This run uses the ASAP7 PDK with modified .lib files. The gates' delay, capacitance and power values were changed, so the results differ from those of the original ASAP7. The other PDK files (.lef, .gds, wire RC) are unchanged.

File: src/rtl/acc_cpu.sv
// Accumulator CPU: one instruction per FETCH/DECODE/EXECUTE pass, with an internal data memory.
// Optional debug read port on the data memory is enabled with ACC_CPU_DBG_PORT_EN.
module acc_cpu #(
    parameter int DATA_W = 8,
    parameter int ADDR_W = 4,
    parameter int OP_W   = 4,
    parameter int PC_W   = 8
) (
    input  logic                     clk,
    input  logic                     rst,
    output logic                     imem_req,
    output logic [PC_W-1:0]          imem_addr,
    input  logic                     imem_ack,
    input  logic [OP_W+ADDR_W-1:0]   imem_data,
    output logic [DATA_W-1:0]        acc,
    output logic                     flag_z,
    output logic                     flag_c,
    output logic                     halted
`ifdef ACC_CPU_DBG_PORT_EN
    ,
    input  logic [ADDR_W-1:0]        dbg_addr,
    output logic [DATA_W-1:0]        dbg_data
`endif
);

    // state    | meaning
    // S_FETCH  | imem_req high, wait for imem_ack, capture ir, pc+1
    // S_DECODE | single bubble cycle, operand read settles
    // S_EXECUTE| update acc/flags/memory/pc, go to FETCH or HALT
    // S_HALT   | frozen until reset
    typedef enum logic [1:0] {S_FETCH, S_DECODE, S_EXECUTE, S_HALT} state_t;

    localparam logic [OP_W-1:0] OP_LDA  = OP_W'(0);
    localparam logic [OP_W-1:0] OP_STA  = OP_W'(1);
    localparam logic [OP_W-1:0] OP_AND  = OP_W'(2);
    localparam logic [OP_W-1:0] OP_ADD  = OP_W'(3);
    localparam logic [OP_W-1:0] OP_SUB  = OP_W'(4);
    localparam logic [OP_W-1:0] OP_JZ   = OP_W'(5);
    localparam logic [OP_W-1:0] OP_JMP  = OP_W'(6);
    localparam logic [OP_W-1:0] OP_NOP  = OP_W'(7);
    localparam logic [OP_W-1:0] OP_MOVI = OP_W'(8);
    localparam logic [OP_W-1:0] OP_NAND = OP_W'(9);
    localparam logic [OP_W-1:0] OP_OR   = OP_W'(10);
    localparam logic [OP_W-1:0] OP_NOR  = OP_W'(11);
    localparam logic [OP_W-1:0] OP_XOR  = OP_W'(12);
    localparam logic [OP_W-1:0] OP_ADC  = OP_W'(13);
    localparam logic [OP_W-1:0] OP_JC   = OP_W'(14);
    localparam logic [OP_W-1:0] OP_HLT  = OP_W'(15);

    localparam int WIDE_W = DATA_W + ADDR_W + PC_W;

    state_t                   state_q, state_d;
    logic [PC_W-1:0]          pc_q, pc_d;
    logic [OP_W+ADDR_W-1:0]   ir_q, ir_d;
    logic [DATA_W-1:0]        acc_q, acc_d;
    logic                     z_q, z_d;
    logic                     c_q, c_d;
    logic                     halted_q, halted_d;
    logic                     run_q;
    logic                     mem_we;
    logic                     acc_wr;

    logic [DATA_W-1:0]        mem_q [0:(1<<ADDR_W)-1];

    logic [OP_W-1:0]          op;
    logic [ADDR_W-1:0]        x;
    logic [WIDE_W-1:0]        x_wide;
    logic [DATA_W-1:0]        x_data;
    logic [PC_W-1:0]          x_pc;
    logic [DATA_W-1:0]        mem_rd;
    logic [DATA_W:0]          sum;
    logic [DATA_W:0]          diff;

    assign op     = ir_q[OP_W+ADDR_W-1:ADDR_W];
    assign x      = ir_q[ADDR_W-1:0];
    assign x_wide = WIDE_W'(x);
    assign x_data = x_wide[DATA_W-1:0];
    assign x_pc   = x_wide[PC_W-1:0];
    assign mem_rd = mem_q[x];

    assign sum  = {1'b0, acc_q} + {1'b0, mem_rd} + {{DATA_W{1'b0}}, (op == OP_ADC) & c_q};
    assign diff = {1'b0, acc_q} - {1'b0, mem_rd};

    // run_q keeps imem_req low while reset is held and for the edge it is released on
    assign imem_req  = run_q && (state_q == S_FETCH);
    assign imem_addr = pc_q;
    assign acc       = acc_q;
    assign flag_z    = z_q;
    assign flag_c    = c_q;
    assign halted    = halted_q;

`ifdef ACC_CPU_DBG_PORT_EN
    assign dbg_data = mem_q[dbg_addr];
`endif

    always_ff @(posedge clk or negedge rst) begin
        if (!rst) begin
            state_q  <= S_FETCH;
            pc_q     <= '0;
            ir_q     <= '0;
            acc_q    <= '0;
            z_q      <= 1'b1;
            c_q      <= 1'b0;
            halted_q <= 1'b0;
            run_q    <= 1'b0;
        end else begin
            state_q  <= state_d;
            pc_q     <= pc_d;
            ir_q     <= ir_d;
            acc_q    <= acc_d;
            z_q      <= z_d;
            c_q      <= c_d;
            halted_q <= halted_d;
            run_q    <= 1'b1;
        end
    end

    always_ff @(posedge clk) begin
        if (mem_we) begin
            mem_q[x] <= acc_q;
        end
    end

    always_comb begin
        state_d  = state_q;
        pc_d     = pc_q;
        ir_d     = ir_q;
        acc_d    = acc_q;
        z_d      = z_q;
        c_d      = c_q;
        halted_d = halted_q;
        mem_we   = 1'b0;
        acc_wr   = 1'b0;

        case (state_q)
            S_FETCH: begin
                if (imem_req && imem_ack) begin
                    ir_d    = imem_data;
                    pc_d    = pc_q + PC_W'(1);
                    state_d = S_DECODE;
                end
            end
            S_DECODE: begin
                state_d = S_EXECUTE;
            end
            S_EXECUTE: begin
                state_d = S_FETCH;
                case (op)
                    OP_LDA:  begin acc_d = mem_rd;               acc_wr = 1'b1; end
                    OP_STA:  mem_we = 1'b1;
                    OP_AND:  begin acc_d = acc_q & mem_rd;       acc_wr = 1'b1; end
                    OP_ADD, OP_ADC: begin
                        acc_d  = sum[DATA_W-1:0];
                        c_d    = sum[DATA_W];
                        acc_wr = 1'b1;
                    end
                    OP_SUB: begin
                        acc_d  = diff[DATA_W-1:0];
                        c_d    = diff[DATA_W];
                        acc_wr = 1'b1;
                    end
                    OP_JZ:   if (z_q) pc_d = x_pc;
                    OP_JMP:  pc_d = x_pc;
                    OP_NOP:  ;
                    OP_MOVI: begin acc_d = x_data;               acc_wr = 1'b1; end
                    OP_NAND: begin acc_d = ~(acc_q & mem_rd);    acc_wr = 1'b1; end
                    OP_OR:   begin acc_d = acc_q | mem_rd;       acc_wr = 1'b1; end
                    OP_NOR:  begin acc_d = ~(acc_q | mem_rd);    acc_wr = 1'b1; end
                    OP_XOR:  begin acc_d = acc_q ^ mem_rd;       acc_wr = 1'b1; end
                    OP_JC:   if (c_q) pc_d = x_pc;
                    OP_HLT: begin
                        state_d  = S_HALT;
                        halted_d = 1'b1;
                    end
                    default: ;
                endcase
                if (acc_wr) begin
                    z_d = (acc_d == '0);
                end
            end
            S_HALT: begin
                state_d = S_HALT;
            end
            default: state_d = S_FETCH;
        endcase
    end

endmodule

File: config.mk
export PLATFORM = asap7
export DESIGN_NAME = acc_cpu
export DESIGN_NICKNAME = d
export VERILOG_FILES = /design/src/rtl/acc_cpu.sv
export SDC_FILE = /design/constraint.sdc
export NUM_CORES = 1
export LEC_CHECK = 0
export BUFFER_PORTS_ARGS = -buffer_cell BUFx2_ASAP7_75t_R
export CAP_MARGIN = 0
export CORE_MARGIN = 2
export CORE_UTILIZATION = 30
export CORNER = WC
export DETAILED_ROUTE_END_ITERATION = 8
export PLACE_DENSITY = 0.47
export SYNTH_ARGS = -nofsm -noshare
export SYNTH_HDL_FRONTEND = slang
export SYNTH_SLANG_ARGS = --single-unit
export WC_NLDM_LIB_FILES = /design/modified/asap7sc7p5t_AO_RVT_SS_nldm_211120.lib /design/modified/asap7sc7p5t_INVBUF_RVT_SS_nldm_220122.lib /design/modified/asap7sc7p5t_OA_RVT_SS_nldm_211120.lib /design/modified/asap7sc7p5t_SIMPLE_RVT_SS_nldm_211120.lib /design/modified/asap7sc7p5t_SEQ_RVT_SS_nldm_220123.lib
File: constraint.sdc
# times in ps, capacitances in fF
create_clock -name clk -period 3180 [get_ports clk]
set_input_delay 318 -clock clk [delete_from_list [all_inputs] [get_ports clk]]
set_output_delay 318 -clock clk [all_outputs]
set_load 1 [all_outputs]
File: asap7_excerpts/config.mk
# Some lines of asap7/config.mk
# A value set with ?= is a default, which the design's own settings replace.
export DONT_USE_CELLS          = *x1p*_ASAP7* *xp*_ASAP7*
export DONT_USE_CELLS          += SDF* ICG*
export PLACE_DENSITY ?= 0.60
export MIN_ROUTING_LAYER       ?= M2
export MIN_CLK_ROUTING_LAYER   ?= M4
export MAX_ROUTING_LAYER       ?= M7
File: asap7_excerpts/tech.lef
# Some lines of asap7/lef/asap7_tech_1x_201209.lef
LAYER M2
  TYPE ROUTING ;
  DIRECTION HORIZONTAL ;
  WIDTH 0.018 ;
  PITCH 0.045 0.036 ;
END M2
LAYER M3
  TYPE ROUTING ;
  DIRECTION VERTICAL ;
  PITCH 0.036 ;
  WIDTH 0.018 ;
END M3
LAYER M4
  TYPE ROUTING ;
  DIRECTION HORIZONTAL ;
  PITCH 0.048 ;
  WIDTH 0.024 ;
END M4
LAYER M5
  TYPE ROUTING ;
  DIRECTION VERTICAL ;
  PITCH 0.048 ;
  WIDTH 0.024 ;
END M5
LAYER M6
  TYPE ROUTING ;
  DIRECTION HORIZONTAL ;
  PITCH 0.064 ;
  WIDTH 0.032 ;
END M6
LAYER M7
  TYPE ROUTING ;
  DIRECTION VERTICAL ;
  PITCH 0.064 ;
  WIDTH 0.032 ;
  TYPE ROUTING ;
  DIRECTION VERTICAL ;
END M7
# Some lines of asap7/lef/asap7sc7p5t_28_R_1x_220121a.lef
SITE asap7sc7p5t
  CLASS CORE ;
  SIZE 0.054 BY 0.270 ;
END asap7sc7p5t
File: asap7_excerpts/setRC.tcl
# Some lines of asap7/setRC.tcl
# Resistance in kohm and capacitance in fF, per um of wire. Final timing uses extracted values instead.
set_layer_rc -layer M2 -resistance 4.62311E-02 -capacitance 1.84542E-01
set_layer_rc -layer M3 -resistance 3.63251E-02 -capacitance 1.53955E-01
set_layer_rc -layer M4 -resistance 2.03083E-02 -capacitance 1.89434E-01
set_layer_rc -layer M5 -resistance 1.93005E-02 -capacitance 1.71593E-01
set_layer_rc -layer M6 -resistance 1.18619E-02 -capacitance 1.76146E-01
set_layer_rc -layer M7 -resistance 1.25311E-02 -capacitance 1.47030E-01
set_wire_rc -signal -resistance 3.23151E-02 -capacitance 1.73323E-01
set_wire_rc -clock -resistance 5.13971E-02 -capacitance 1.44549E-01
File: asap7_excerpts/modified/cells.lib
/* Modified .lib (not the original ASAP7 values) */
/* An excerpt, not the whole library; the values are the modified ones that the flow read. It holds,
   for a selection of cell families, the type with the most instances after synthesis of run 1. Some
   cells of the worst setup path after layout of run 1 are included. Delay tables are given for some
   arcs of that path, cut to the rows and columns near its slews and loads. Of an arc's conditions,
   only those that set its delay on the path are kept. The other tables are samples, cut to their
   first index points. All files have the units and conditions of the first. Everything else is left
   out. */
/* /design/modified/asap7sc7p5t_AO_RVT_SS_nldm_211120.lib (modified) */
library (asap7sc7p5t_AO_RVT_SS_nldm_211120) {
  delay_model : table_lookup;
  capacitive_load_unit (1,ff);
  leakage_power_unit : "1pW";
  time_unit : "1ps";
  voltage_unit : "1V";
  input_threshold_pct_fall : 50;
  input_threshold_pct_rise : 50;
  nom_voltage : 0.63;
  output_threshold_pct_fall : 50;
  output_threshold_pct_rise : 50;
  slew_lower_threshold_pct_fall : 10;
  slew_lower_threshold_pct_rise : 10;
  slew_upper_threshold_pct_fall : 90;
  slew_upper_threshold_pct_rise : 90;
  lu_table_template (delay_template_7x7_x1) {
    variable_1 : input_net_transition;
    variable_2 : total_output_net_capacitance;
  }
  cell (AO21x1_ASAP7_75t_R) {
    area : 0.08748;
    leakage_power () {
      value : 1834.91;
    }
    pin (Y) {
      direction : output;
      function : "(A1 * A2) + (B)";
    }
    pin (A1) {
      direction : input;
      capacitance : 0.540231;
      rise_capacitance : 0.540231;
      fall_capacitance : 0.532413;
    }
    pin (A2) {
      direction : input;
      capacitance : 0.554665;
      rise_capacitance : 0.554415;
      fall_capacitance : 0.554665;
    }
    pin (B) {
      direction : input;
      capacitance : 0.555598;
      rise_capacitance : 0.551608;
      fall_capacitance : 0.555598;
    }
  }
  cell (AO33x2_ASAP7_75t_R) {
    area : 0.1458;
    pin (Y) {
      direction : output;
      function : "(A1 * A2 * A3) + (B1 * B2 * B3)";
      timing () {
        related_pin : "B2";
        timing_sense : positive_unate;
        timing_type : combinational;
        when : "(A1 * A2 * !A3 * B1 * B3)";
        cell_fall (delay_template_7x7_x1) {
          index_1 ("20, 40, 80");
          index_2 ("1.44, 2.88");
          values ( \
            "122.563, 135.313", \
            "133.947, 146.701", \
            "159.254, 171.938" \
          );
        }
      }
    }
    pin (A1) {
      direction : input;
      capacitance : 0.480016;
      rise_capacitance : 0.477248;
      fall_capacitance : 0.480016;
    }
    pin (A2) {
      direction : input;
      capacitance : 0.414828;
      rise_capacitance : 0.414828;
      fall_capacitance : 0.411783;
    }
    pin (A3) {
      direction : input;
      capacitance : 0.450214;
      rise_capacitance : 0.450214;
      fall_capacitance : 0.445623;
    }
    pin (B1) {
      direction : input;
      capacitance : 0.514657;
      rise_capacitance : 0.514657;
      fall_capacitance : 0.514602;
    }
    pin (B2) {
      direction : input;
      capacitance : 0.454014;
      rise_capacitance : 0.454014;
      fall_capacitance : 0.448726;
    }
    pin (B3) {
      direction : input;
      capacitance : 0.47579;
      rise_capacitance : 0.47579;
      fall_capacitance : 0.469606;
    }
  }
}
/* /design/modified/asap7sc7p5t_INVBUF_RVT_SS_nldm_220122.lib (modified) */
library (asap7sc7p5t_INVBUF_RVT_SS_nldm_211120) {
  lu_table_template (delay_template_7x7_x1) {
    variable_1 : input_net_transition;
    variable_2 : total_output_net_capacitance;
  }
  cell (BUFx2_ASAP7_75t_R) {
    area : 0.0729;
    leakage_power () {
      value : 1320.13;
    }
    pin (Y) {
      direction : output;
      function : "A";
    }
    pin (A) {
      direction : input;
      capacitance : 0.450785;
      rise_capacitance : 0.450785;
      fall_capacitance : 0.450674;
    }
  }
  cell (BUFx3_ASAP7_75t_R) {
    area : 0.08748;
    pin (Y) {
      direction : output;
      function : "A";
      timing () {
        related_pin : "A";
        timing_sense : positive_unate;
        timing_type : combinational;
        cell_rise (delay_template_7x7_x1) {
          index_1 ("80, 160, 320");
          index_2 ("11.52, 23.04, 46.08");
          values ( \
            "122.72, 168.024, 258.334", \
            "148.415, 193.964, 283.875", \
            "184.23, 229.27, 319.448" \
          );
        }
      }
    }
    pin (A) {
      direction : input;
      capacitance : 0.523059;
      rise_capacitance : 0.523014;
      fall_capacitance : 0.523059;
    }
  }
  cell (INVx1_ASAP7_75t_R) {
    area : 0.04374;
    leakage_power () {
      value : 792.017;
    }
    pin (Y) {
      direction : output;
      function : "!A";
      timing () {
        related_pin : "A";
        timing_sense : negative_unate;
        timing_type : combinational;
        cell_fall (delay_template_7x7_x1) {
          index_1 ("160, 320");
          index_2 ("1.44, 2.88, 5.76, 11.52");
          values ( \
            "52.6438, 72.1109, 101.607, 143.754", \
            "71.3999, 98.752, 139.957, 199.625" \
          );
        }
      }
    }
    pin (A) {
      direction : input;
      capacitance : 0.723457;
      rise_capacitance : 0.723457;
      fall_capacitance : 0.72264;
    }
  }
}
/* /design/modified/asap7sc7p5t_OA_RVT_SS_nldm_211120.lib (modified) */
library (asap7sc7p5t_OA_RVT_SS_nldm_211120) {
  lu_table_template (delay_template_7x7_x1) {
    variable_1 : input_net_transition;
    variable_2 : total_output_net_capacitance;
  }
  power_lut_template (power_template_7x7_x1) {
    variable_1 : input_transition_time;
    variable_2 : total_output_net_capacitance;
  }
  cell (OA211x2_ASAP7_75t_R) {
    area : 0.11664;
    pin (Y) {
      direction : output;
      function : "(A1 * B * C) + (A2 * B * C)";
      timing () {
        related_pin : "C";
        timing_sense : positive_unate;
        timing_type : combinational;
        when : "(A1 * !A2 * B)";
        cell_rise (delay_template_7x7_x1) {
          index_1 ("40, 80, 160");
          index_2 ("1.44, 2.88");
          values ( \
            "60.9188, 69.3102", \
            "69.6407, 78.2227", \
            "82.4581, 91.4523" \
          );
        }
      }
    }
    pin (A1) {
      direction : input;
      capacitance : 0.50682;
      rise_capacitance : 0.50406;
      fall_capacitance : 0.50682;
    }
    pin (A2) {
      direction : input;
      capacitance : 0.539171;
      rise_capacitance : 0.539171;
      fall_capacitance : 0.538667;
    }
    pin (B) {
      direction : input;
      capacitance : 0.408735;
      rise_capacitance : 0.408735;
      fall_capacitance : 0.403127;
    }
    pin (C) {
      direction : input;
      capacitance : 0.420175;
      rise_capacitance : 0.420175;
      fall_capacitance : 0.412461;
    }
  }
  cell (OA21x2_ASAP7_75t_R) {
    area : 0.10206;
    leakage_power () {
      value : 2445.77;
    }
    pin (Y) {
      direction : output;
      function : "(A1 * B) + (A2 * B)";
      internal_power () {
        related_pin : "B";
        when : "(!A1 * A2)";
        rise_power (power_template_7x7_x1) {
          index_1 ("5, 10, 20");
          index_2 ("1.44, 2.88, 5.76");
          values ( \
            "0.268425, 0.280217, 0.291203", \
            "0.26467, 0.276046, 0.287221", \
            "0.258326, 0.268628, 0.279788" \
          );
        }
      }
    }
    pin (A1) {
      direction : input;
      capacitance : 0.574566;
      rise_capacitance : 0.569331;
      fall_capacitance : 0.574566;
    }
    pin (A2) {
      direction : input;
      capacitance : 0.608075;
      rise_capacitance : 0.608075;
      fall_capacitance : 0.607202;
    }
    pin (B) {
      direction : input;
      capacitance : 0.595401;
      rise_capacitance : 0.595401;
      fall_capacitance : 0.588613;
    }
  }
}
/* /design/modified/asap7sc7p5t_SIMPLE_RVT_SS_nldm_211120.lib (modified) */
library (asap7sc7p5t_SIMPLE_RVT_SS_nldm_211120) {
  lu_table_template (delay_template_7x7_x1) {
    variable_1 : input_net_transition;
    variable_2 : total_output_net_capacitance;
  }
  power_lut_template (power_template_7x7_x1) {
    variable_1 : input_transition_time;
    variable_2 : total_output_net_capacitance;
  }
  cell (AND3x1_ASAP7_75t_R) {
    area : 0.08748;
    leakage_power () {
      value : 1326.86;
    }
    pin (Y) {
      direction : output;
      function : "(A * B * C)";
    }
    pin (A) {
      direction : input;
      capacitance : 0.619995;
      rise_capacitance : 0.618162;
      fall_capacitance : 0.619995;
    }
    pin (B) {
      direction : input;
      capacitance : 0.57758;
      rise_capacitance : 0.57758;
      fall_capacitance : 0.567242;
    }
    pin (C) {
      direction : input;
      capacitance : 0.576688;
      rise_capacitance : 0.576688;
      fall_capacitance : 0.564351;
    }
  }
  cell (AND5x1_ASAP7_75t_R) {
    area : 0.11664;
    pin (Y) {
      direction : output;
      function : "(A * B * C * D * E)";
      timing () {
        related_pin : "B";
        timing_sense : positive_unate;
        timing_type : combinational;
        cell_rise (delay_template_7x7_x1) {
          index_1 ("80, 160");
          index_2 ("5.76, 11.52");
          values ( \
            "195.403, 266.452", \
            "220.661, 292.737" \
          );
        }
      }
    }
    pin (A) {
      direction : input;
      capacitance : 0.543557;
      rise_capacitance : 0.541583;
      fall_capacitance : 0.543557;
    }
    pin (B) {
      direction : input;
      capacitance : 0.489387;
      rise_capacitance : 0.489387;
      fall_capacitance : 0.478699;
    }
    pin (C) {
      direction : input;
      capacitance : 0.487891;
      rise_capacitance : 0.487891;
      fall_capacitance : 0.475295;
    }
    pin (D) {
      direction : input;
      capacitance : 0.487566;
      rise_capacitance : 0.487566;
      fall_capacitance : 0.47567;
    }
    pin (E) {
      direction : input;
      capacitance : 0.530528;
      rise_capacitance : 0.530528;
      fall_capacitance : 0.51604;
    }
  }
  cell (FAx1_ASAP7_75t_R) {
    area : 0.20412;
    pin (CON) {
      direction : output;
      function : "(!A * !B) + (!A * !CI) + (!B * !CI)";
      timing () {
        related_pin : "B";
        timing_sense : negative_unate;
        timing_type : combinational;
        when : "(!A * CI)";
        cell_rise (delay_template_7x7_x1) {
          index_1 ("80, 160, 320");
          index_2 ("1.44, 2.88");
          values ( \
            "105.923, 137.041", \
            "136.766, 176.572", \
            "177.107, 228.815" \
          );
        }
      }
    }
    pin (SN) {
      direction : output;
      function : "(A * B * !CI) + (A * !B * CI) + (!A * B * CI) + (!A * !B * !CI)";
    }
    pin (A) {
      direction : input;
      capacitance : 1.68142;
      rise_capacitance : 1.68142;
      fall_capacitance : 1.67812;
    }
    pin (B) {
      direction : input;
      capacitance : 1.83977;
      rise_capacitance : 1.83875;
      fall_capacitance : 1.83977;
    }
    pin (CI) {
      direction : input;
      capacitance : 1.3961;
      rise_capacitance : 1.3915;
      fall_capacitance : 1.3961;
    }
  }
  cell (MAJx2_ASAP7_75t_R) {
    area : 0.13122;
    leakage_power () {
      value : 1964.17;
    }
    pin (Y) {
      direction : output;
      function : "(A * B) + (A * C) + (B * C)";
    }
    pin (A) {
      direction : input;
      capacitance : 0.55588;
      rise_capacitance : 0.555594;
      fall_capacitance : 0.55588;
    }
    pin (B) {
      direction : input;
      capacitance : 1.04623;
      rise_capacitance : 1.03783;
      fall_capacitance : 1.04623;
    }
    pin (C) {
      direction : input;
      capacitance : 0.882621;
      rise_capacitance : 0.882621;
      fall_capacitance : 0.880914;
    }
  }
  cell (NAND2x1_ASAP7_75t_R) {
    area : 0.08748;
    leakage_power () {
      value : 1152.49;
    }
    pin (Y) {
      direction : output;
      function : "(!A) + (!B)";
      timing () {
        related_pin : "B";
        timing_sense : negative_unate;
        timing_type : combinational;
        cell_fall (delay_template_7x7_x1) {
          index_1 ("160, 320");
          index_2 ("0.72, 1.44");
          values ( \
            "46.5316, 62.3722", \
            "56.826, 78.422" \
          );
        }
      }
      internal_power () {
        related_pin : "B";
        rise_power (power_template_7x7_x1) {
          index_1 ("5, 10, 20");
          index_2 ("0.72, 1.44, 2.88");
          values ( \
            "0.222961, 0.229935, 0.235008", \
            "0.213804, 0.222536, 0.228584", \
            "0.206693, 0.211404, 0.220221" \
          );
        }
      }
    }
    pin (A) {
      direction : input;
      capacitance : 0.860156;
      rise_capacitance : 0.860156;
      fall_capacitance : 0.829951;
    }
    pin (B) {
      direction : input;
      capacitance : 0.859733;
      rise_capacitance : 0.859647;
      fall_capacitance : 0.859733;
    }
  }
  cell (NOR2x1_ASAP7_75t_R) {
    area : 0.08748;
    leakage_power () {
      value : 838.569;
    }
    pin (Y) {
      direction : output;
      function : "(!A * !B)";
      timing () {
        related_pin : "A";
        timing_sense : negative_unate;
        timing_type : combinational;
        cell_rise (delay_template_7x7_x1) {
          index_1 ("5, 10");
          index_2 ("0.72, 1.44");
          values ( \
            "14.5025, 19.3386", \
            "16.1999, 21.0719" \
          );
        }
      }
    }
    pin (A) {
      direction : input;
      capacitance : 1.19406;
      rise_capacitance : 1.15963;
      fall_capacitance : 1.19406;
    }
    pin (B) {
      direction : input;
      capacitance : 1.21368;
      rise_capacitance : 1.21368;
      fall_capacitance : 1.21149;
    }
  }
  cell (OR3x1_ASAP7_75t_R) {
    area : 0.08748;
    leakage_power () {
      value : 973.409;
    }
    pin (Y) {
      direction : output;
      function : "(A) + (B) + (C)";
      timing () {
        related_pin : "A";
        timing_sense : positive_unate;
        timing_type : combinational;
        cell_rise (delay_template_7x7_x1) {
          index_1 ("5, 10");
          index_2 ("0.72, 1.44, 2.88");
          values ( \
            "37.7316, 47.2903, 65.6069", \
            "41.1522, 50.7579, 69.1608" \
          );
        }
      }
    }
    pin (A) {
      direction : input;
      capacitance : 0.702949;
      rise_capacitance : 0.702949;
      fall_capacitance : 0.702002;
    }
    pin (B) {
      direction : input;
      capacitance : 0.653956;
      rise_capacitance : 0.645516;
      fall_capacitance : 0.653956;
    }
    pin (C) {
      direction : input;
      capacitance : 0.654623;
      rise_capacitance : 0.643187;
      fall_capacitance : 0.654623;
    }
  }
  cell (TIEHIx1_ASAP7_75t_R) {
    area : 0.04374;
    leakage_power () {
      value : 0.835105;
    }
    pin (H) {
      direction : output;
      function : "1";
    }
  }
  cell (XNOR2x2_ASAP7_75t_R) {
    area : 0.16038;
    leakage_power () {
      value : 3247.16;
    }
    pin (Y) {
      direction : output;
      function : "(A * B) + (!A * !B)";
      timing () {
        related_pin : "A";
        timing_sense : positive_unate;
        timing_type : combinational;
        when : "B";
        cell_rise (delay_template_7x7_x1) {
          index_1 ("5, 10");
          index_2 ("1.44, 2.88, 5.76");
          values ( \
            "37.382, 44.2809, 56.201", \
            "38.9334, 45.8347, 57.7559" \
          );
        }
      }
    }
    pin (A) {
      direction : input;
      capacitance : 0.947301;
      rise_capacitance : 0.946446;
      fall_capacitance : 0.947301;
    }
    pin (B) {
      direction : input;
      capacitance : 0.901731;
      rise_capacitance : 0.901731;
      fall_capacitance : 0.81233;
    }
  }
}
/* /design/modified/asap7sc7p5t_SEQ_RVT_SS_nldm_220123.lib (modified) */
library (asap7sc7p5t_SEQ_RVT_SS_nldm_220123) {
  lu_table_template (delay_template_7x7) {
    variable_1 : input_net_transition;
    variable_2 : total_output_net_capacitance;
  }
  power_lut_template (passive_power_template_7x1) {
    variable_1 : input_transition_time;
  }
  cell (DFFASRHQNx1_ASAP7_75t_R) {
    area : 0.37908;
    pin (QN) {
      direction : output;
      function : "IQN";
      timing () {
        related_pin : "CLK";
        timing_sense : non_unate;
        timing_type : rising_edge;
        cell_rise (delay_template_7x7) {
          index_1 ("40, 80");
          index_2 ("0.72, 1.44");
          values ( \
            "167.036, 182.489", \
            "187.745, 203.197" \
          );
        }
      }
    }
    pin (CLK) {
      direction : input;
      capacitance : 0.494739;
      rise_capacitance : 0.494739;
      fall_capacitance : 0.494071;
    }
    pin (D) {
      direction : input;
      capacitance : 0.601705;
      rise_capacitance : 0.601705;
      fall_capacitance : 0.59473;
    }
    pin (RESETN) {
      direction : input;
      capacitance : 0.802588;
      rise_capacitance : 0.802588;
      fall_capacitance : 0.799215;
    }
    pin (SETN) {
      direction : input;
      capacitance : 1.17011;
      rise_capacitance : 1.17011;
      fall_capacitance : 1.16953;
    }
    ff (IQN,IQNN) {
      clear : "!SETN";
      clocked_on : "CLK";
      next_state : "!D";
      preset : "!RESETN";
    }
  }
  cell (DFFHQNx1_ASAP7_75t_R) {
    area : 0.2916;
    leakage_power () {
      value : 3840.85;
    }
    pin (QN) {
      direction : output;
      function : "IQN";
    }
    pin (CLK) {
      direction : input;
      capacitance : 0.509167;
      rise_capacitance : 0.509086;
      fall_capacitance : 0.509167;
      internal_power () {
        when : "(!D * !QN)";
        fall_power (passive_power_template_7x1) {
          index_1 ("5, 10, 20");
          values ( \
            "0.500945, 0.498611, 0.494063" \
          );
        }
      }
    }
    pin (D) {
      direction : input;
      capacitance : 0.598188;
      rise_capacitance : 0.598188;
      fall_capacitance : 0.591269;
    }
    ff (IQN,IQNN) {
      clocked_on : "CLK";
      next_state : "!D";
    }
  }
}
# results with the modified .lib
# == The excerpt's cells in the synthesized netlist of run 1 ==
# synth_cells_by_type
cell_type,count,area_um2
NAND2x1,211,18.458
OA21x2,160,16.330
DFFHQNx1,128,37.325
AO21x1,84,7.348
INVx1,81,3.543
BUFx2,72,5.249
OA211x2,56,6.532
OR3x1,36,3.149
AND3x1,33,2.887
DFFASRHQNx1,30,11.372
NOR2x1,17,1.487
BUFx3,13,1.137
AO33x2,10,1.458
MAJx2,8,1.050
XNOR2x2,5,0.802
FAx1,4,0.816
AND5x1,3,0.350
TIEHIx1,1,0.044
types not in the excerpt (28),167,20.981
all cells,1119,140.318

# == Worst setup path after layout of run 1, arc by arc ==
# Loads are pin plus wire capacitance. Wire resistance can move a delay away from a plain table lookup.
# layout_path_start
path_kind,reg-to-reg
launch_clock_arrival_ps,224.7
# layout_arcs
cell_type,pins,edges,wire_delay_in_ps,input_slew_ps,fanout,load_cap_fF,arc_delay_ps,t_out_ps
DFFASRHQNx1,CLK -> QN,rise -> rise,0.0,45.2,1,1.12,178.2,402.9
BUFx6f,A -> Y,rise -> rise,0.1,68.2,36,33.22,121.2,524.2
BUFx3,A -> Y,rise -> rise,13.9,178.5,28,24.23,200.4,738.6
NAND2x1,B -> Y,rise -> fall,1.1,233.2,1,0.57,47.3,787.0
AO33x2,B2 -> Y,fall -> fall,0.1,73.1,2,1.78,157.7,944.8
OA21x2,A1 -> Y,fall -> fall,0.3,51.1,1,1.13,59.3,1004.4
AOI221x1,C -> Y,fall -> rise,0.1,21.6,5,5.15,126.6,1131.0
FAx1,B -> CON,rise -> fall,0.7,245.8,4,4.03,201.3,1333.0
FAx1,B -> CON,fall -> rise,0.2,234.9,2,2.18,178.9,1512.1
INVx1,A -> Y,rise -> fall,0.1,230.2,4,3.15,86.9,1599.0
AOI22x1,A1 -> Y,fall -> rise,0.4,100.6,1,0.66,72.8,1672.2
OA211x2,C -> Y,rise -> rise,0.1,87.5,1,0.94,67.8,1740.1
AOI211x1,B -> Y,rise -> fall,0.1,30.3,1,0.97,41.0,1781.2
AO31x2,B -> Y,fall -> fall,0.1,77.7,1,0.92,89.0,1870.2
AOI211x1,B -> Y,fall -> rise,0.1,25.8,2,1.18,55.3,1925.5
AND5x1,B -> Y,rise -> rise,0.1,81.0,1,1.05,137.6,2063.2
AND4x1,D -> Y,rise -> rise,0.1,57.4,1,0.63,96.5,2159.8
AO32x2,A3 -> Y,rise -> rise,0.1,43.1,1,0.64,86.9,2246.8
# layout_path_end
arrival_time_ps,2246.8
required_time_ps,3331.6
path_slack_ps,1084.7

# results with the modified .lib
==> flow_summary.json, run 1 <==
{
  "rr_startpoint": "ir_q[1]$_DFFE_PN0P_",
  "slew_viol_final": 0,
  "fin_crit_ps": 2095,
  "ys_warn_count": 1,
  "vias_per_cell": 7.76,
  "die_x_um": 25.6,
  "post_cts_resized": 0,
  "syn2layout_area_growth_pct": 8.92,
  "slew_headroom_pct": 3.60,
  "drive_above_1_share_pct": 36.2,
  "syn_inst": 1119,
  "core_area_sq_um": 460,
  "min_path_type": "in -> async",
  "grt_usage_pct": 6.76,
  "p_leak_uw": 1.86,
  "clock_sinks": 158,
  "drt_iter0_markers": 180,
  "die_y_um": 25.6,
  "yosysUniqueCellTypes": 46,
  "worst_ir_drop_vdd_mv": 0.637,
  "cts_tree": "built",
  "ys.flop_type": "DFFHQNx1",
  "post-route-period-util_pct": 65.9,
  "clk_pin_slew_worst_paths_ps": 45,
  "grt_max_degree": 47,
  "clockBufferDepth": 2,
  "setup_viol": 0,
  "io_pins": 31,
  "grt_pass1_wl_mm": 5.46,
  "cp_max_fo": 36,
  "syn_area_sq_um": 140,
  "cts_hold_buf": 0,
  "rsz0062_at_grt": "false",
  "syn_avg_cell_area_sq_um": 0.125,
  "cts_max_level": 4,
  "ys_ff_latch": 158,
  "startpoint": "ir_q[1]$_DFFE_PN0P_",
  "dieArea_sq_um": 657,
  "fmax_mhz": 477,
  "cap_violations": 0,
  "io_buffers": 30,
  "async_flop_share_pct": 19.0,
  "skew_ps": 19.2,
  "wirelength_mm": 3.69,
  "num_vias": 10300,
  "yosys-top-cells-area": "DFFHQNx1, NAND2x1, OA21x2",
  "critPathRequiredTime_ps": 3332,
  "synth_top_area_share_pct": 26.6,
  "path_class": "reg -> reg",
  "p_total_uw": 297,
  "worst_setup_path_start_kind": "register",
  "start_util_pct": 30.5,
  "gp_congestion": 0.589,
  "ant_nets": 0,
  "root_buffer": "BUFx8",
  "yosys.area.top_type": "DFFHQNx1",
  "outcome": "complete, no violations",
  "max_slew.worst_pin.slew_ps": 308,
  "clk_latency_ps": 226,
  "numCtsBuffers": 17,
  "drc": 0,
  "cts_setup_buffers": 0,
  "nets": 1172,
  "rows": 79,
  "end_kind": "register",
  "fin_tns_setup_ps": 0,
  "worstRegToRegCells": 17,
  "overflow": 0,
  "hold_viol_final": 0,
  "crit_arrival_ps": 2247,
  "dp_hpwl_mm": 2.61,
  "antenna_cells": 0,
  "drt_pass1_iterations": 4,
  "powerDensity_nw_per_um2": 1950,
  "post_drt_wl_per_cell_um": 2.78,
  "grt_pass1_vias": 8970,
  "synth_seq_area_share_pct": 34.7
}
## synthesized netlist by cell type (15+ instances only)
library cell,instances
NAND2x1,211
OA21x2,160
DFFHQNx1,128
AO21x1,84
INVx1,81
BUFx2,72
OA211x2,56
OR3x1,36
AND3x1,33
AND2x2,31
DFFASRHQNx1,30
NOR2x1,17
AOI21x1,15
OR2x2,15
## per-stage QoR
stage                     hold slack, ps  utilization [%]  worst slack [ps]  area [sq um]  std cells
final                               60.2             33.3              1085           153       1328
after global routing                48.5             33.3              1017           153       1328
after CTS                           55.0             33.3              1095           153       1328
after detailed placement             168             31.6              1118           145       1296
after global placement               163             31.6              1142           145       1296
after floorplan                      155                -              1327           142       1149
## cell type report
class	instances	area [sq um]
Clock buffer	18	5.42
Clock inverter	14	2.26
Fill cell	2258	307
Inverter	82	3.75
Multi-Input combinational cell	784	79.7
Sequential cell	158	48.7
Tap cell	158	4.61
Tie cell	31	1.36
Timing Repair Buffer	83	7.01
## layer usage
layer	vias to the layer above	track usage, %	routed length (um)
M2	5921	17.0	1660
M4	42	1.75	234
M6	0	0	0
M5	0	1.13	50
M3	424	13.0	1740
M7	-	0	0
M1	3919	-	-
## report_power, final
group          total (uW)  internal, uW  leakage, uW  switching (uW)
Clock                60.6          35.7        0.110            24.8
Sequential           69.2          63.9        0.569            4.72
Combinational         167          88.2         1.18            78.1
Total                 297           188         1.86             108
## kinds of logic after synthesis
family	synth area share (%)
AO/OA/AOI/OAI	30.4
XOR/XNOR	0.810
adder cells (fa/ha/maj)	1.33
buffers and inverters	8.45
flip-flops	34.7
other	0.0312
AND/OR/NAND/NOR	24.3
## cells in the final DEF (no fill, tap or decap), types with 9 or more instances in the layout
cell type	n
AOI21x1	15
AO21x1	84
OR3x1	36
BUFx16f	16
AND2x2	31
BUFx2	29
OA211x2	56
BUFx3	51
TIEHIx1	31
OAI21x1	14
DFFASRHQNx1	30
OR4x1	11
OA21x2	160
AO33x2	10
NAND2x1	211
DFFHQNx1	128
INVx1	73
AND3x1	33
OR2x2	15
NOR2x1	17
AO32x1	10
AND4x1	13
AOI22x1	9
## critical path, cell delays in order (launching register included)
cell and delay, ps:
DFFASRHQNx1 178, BUFx6f 121, BUFx3 200, NAND2x1 47
AO33x2 158, OA21x2 59, AOI221x1 127, FAx1 201
FAx1 179, INVx1 87, AOI22x1 73, OA211x2 68
AOI211x1 41, AO31x2 89, AOI211x1 55, AND5x1 138
AND4x1 97, AO32x2 87
## worst paths after layout
check	to	slack [ps]
max	flag_z$_DFFE_PN1P_	1085
min	acc[7]$_DFFE_PN0P_	60
max reg2reg	flag_z$_DFFE_PN1P_	1085
min reg2reg	halted$_DFFE_PN0P_	167
max in group asynchronous	state_q[1]$_DFFE_PN0P_	2876
min in group clk	halted$_DFFE_PN0P_	167
## state kept, by name (all words and copies together), names as in the netlist
| register | cells |
|---|---|
| halted | 1 |
| flag_c | 1 |
| imem_addr | 8 |
| state_q | 2 |
| acc | 8 |
| mem_q | 128 |
| run_q | 1 |
| ir_q | 8 |
| flag_z | 1 |
(Power assumes the default switching activity.)
==> run 2: changes to the inputs <==
==> constraint.sdc (replaced) <==
# times in ps, capacitances in fF
create_clock -name clk -period 2170 [get_ports clk]
set_input_delay 217 -clock clk [delete_from_list [all_inputs] [get_ports clk]]
set_output_delay 217 -clock clk [all_outputs]
set_load 1 [all_outputs]
# results with the modified .lib
==> flow_summary.json, run 2 (synthesis results as in run 1) <==
{
  "die_x_um": 25.6,
  "top_register": "mem_q",
  "drt_iter0_markers": 230,
  "p_leak_uw": 1.87,
  "grt_usage_pct": 6.87,
  "hold_viol_final": 0,
  "crit_path_top_delay_cell": "DFFASRHQNx1",
  "cts_hold_buf": 1,
  "worstRegToRegCells": 16,
  "grt_pass1_wl_mm": 5.53,
  "outcome": "complete, no violations",
  "dp_hpwl_mm": 2.63,
  "syn2layout_area_growth_pct": 9.06,
  "fmax_mhz": 499,
  "holdWs_ps": 9.25,
  "post_drt_wl_per_cell_um": 2.83,
  "powerDensity_nw_per_um2": 2850,
  "overflow": 0,
  "cp_top_family": "compound AO/OA/AOI/OAI gates",
  "slew_viol_final": 0,
  "rows": 79,
  "fin_tns_setup_ps": 0,
  "clk_latency_ps": 225,
  "end_kind": "register",
  "clockBufferDepth": 2,
  "crit_arrival_ps": 2152,
  "core_area_sq_um": 460,
  "wl_m4_um": 236,
  "worst_ir_drop_vdd_mv": 1.01,
  "nets": 1178,
  "route.m3.wl_mm": 1.77,
  "largest_register_ffs": 128,
  "ant_nets": 0,
  "drt-m2-wl_mm": 1.71,
  "cp_num_buf_inv": 2,
  "max_slew.worst_pin.slew_ps": 291,
  "drt_pass1_iterations": 4,
  "rrSetupSlack_ps": 168,
  "io_pins": 31,
  "wirelength_mm": 3.77,
  "die_y_um": 25.6,
  "cap_violations": 0,
  "fin_crit_ps": 2002,
  "min_path_type": "in -> async",
  "drive_above_1_share_pct": 36.5,
  "post-route-period-util_pct": 92.3,
  "io_buffers": 30,
  "rr_startpoint": "ir_q[1]$_DFFE_PN0P_",
  "rsz0062_at_grt": "false",
  "numCtsBuffers": 17,
  "startpoint": "ir_q[1]$_DFFE_PN0P_",
  "place_area_sq_um": 146,
  "grt_max_degree": 44,
  "skew_ps": 19.4,
  "cts_max_level": 4,
  "path_cells": "BUFx6f -> NAND2x1 -> AO33x2 -> OA21x2 -> AOI221x1 -> FAx1 -> FAx1 -> INVx1 -> AOI22x1 -> OA211x2 -> AOI211x1 -> AO31x2 -> AOI211x1 -> AND5x1 -> AND4x1 -> AO32x2",
  "worst_setup_path_start_kind": "register",
  "clock_sinks": 158,
  "final_area_sq_um": 153,
  "cts_tree": "built",
  "cp_max_fo": 43,
  "max_stage_delay_ps": 259,
  "clk_pin_slew_worst_paths_ps": 41,
  "critPathRequiredTime_ps": 2320,
  "gp_congestion": 0.585,
  "root_buffer": "BUFx8",
  "dieArea_sq_um": 657,
  "slew_headroom_pct": 9.13,
  "grt_pass1_vias": 8957,
  "cts_setup_buffers": 0,
  "most-common-layout-cells": "NAND2x1, OA21x2, DFFHQNx1, AO21x1, INVx1",
  "path_class": "reg -> reg",
  "vias_per_cell": 7.94,
  "antenna_cells": 0,
  "start_util_pct": 30.5,
  "layout_commonest_cell": "NAND2x1",
  "timing.rr.end": "flag_z$_DFFE_PN1P_",
  "cp.depth": 16,
  "endpoint": "flag_z$_DFFE_PN1P_",
  "setup_viol": 0,
  "num_vias": 10600,
  "drc": 0,
  "post_cts_resized": 0
}
-- run 2: cell types whose count changed in the layout (fill, tap and decap cells not counted) --
cell / change
BUFx10: +3
BUFx2: +2
BUFx3: +2
BUFx5: -1
BUFx6f: +2
CKINVDCx5p33: -1
CKINVDCx6p67: -1
INVx2: +1
INVx3: +2
INVx4: +1
INVx5: -4
INVx6: -1
-- run 2: layer usage --
layer  up-vias  track usage, %  part of all wire (%)
M7           -               0                     0
M6           0               0                     0
M5           0            1.08                   1.4
M4          49            1.69                   6.3
M3         457            13.1                    47
M2        6150            17.6                    45
M1        3929               -                     -
-- run 2: area by class of cell --
type                            instances  area, sq um
Clock buffer                           20         5.92
Clock inverter                         11         1.36
Fill cell                            2227          307
Inverter                               82         3.75
Multi-Input combinational cell        784         79.7
Sequential cell                       158         48.7
Tap cell                              158         4.61
Tie cell                               31         1.36
Timing Repair Buffer                   89         7.63
-- run 2: through the flow --
stage	power [uW]	setup WS, ps	util, %	instances
finish	436	168	33.3	1333
floorplan	319	317	-	1149
global route	450	100	33.3	1333
detailed placement	350	178	31.7	1300
global placement	350	204	31.7	1300
CTS	436	159	33.3	1332
-- run 2: worst min-delay path by stage --
stage / start / to / cells past startpoint
3_5_place_dp: halted$_DFFE_PN0P_ / halted$_DFFE_PN0P_ / 1
2_1_floorplan: rst / flag_z$_DFFE_PN1P_ / 0
4_1_cts: rst / acc[7]$_DFFE_PN0P_ / 2
6_report: rst / acc[7]$_DFFE_PN0P_ / 2
3_3_place_gp: halted$_DFFE_PN0P_ / halted$_DFFE_PN0P_ / 1
5_1_grt: rst / acc[1]$_DFFE_PN0P_ / 2
-- run 2: worst reg2reg max path: cells and delay by family, from the launching register on --
kind	cells	stage delay [ps]
DFF	1	259
AOI/OAI and AO/OA	9	763
buffers and inverters	2	258
adders and majority gates	2	344
and+or+nand+nor	3	306
-- run 2: power breakdown --
group	leakage (uW)	internal, uW	switching (uW)
registers	0.569	93.6	7.36
logic	1.19	130	115
clock network	0.107	54.9	33.3
total	1.87	278	156
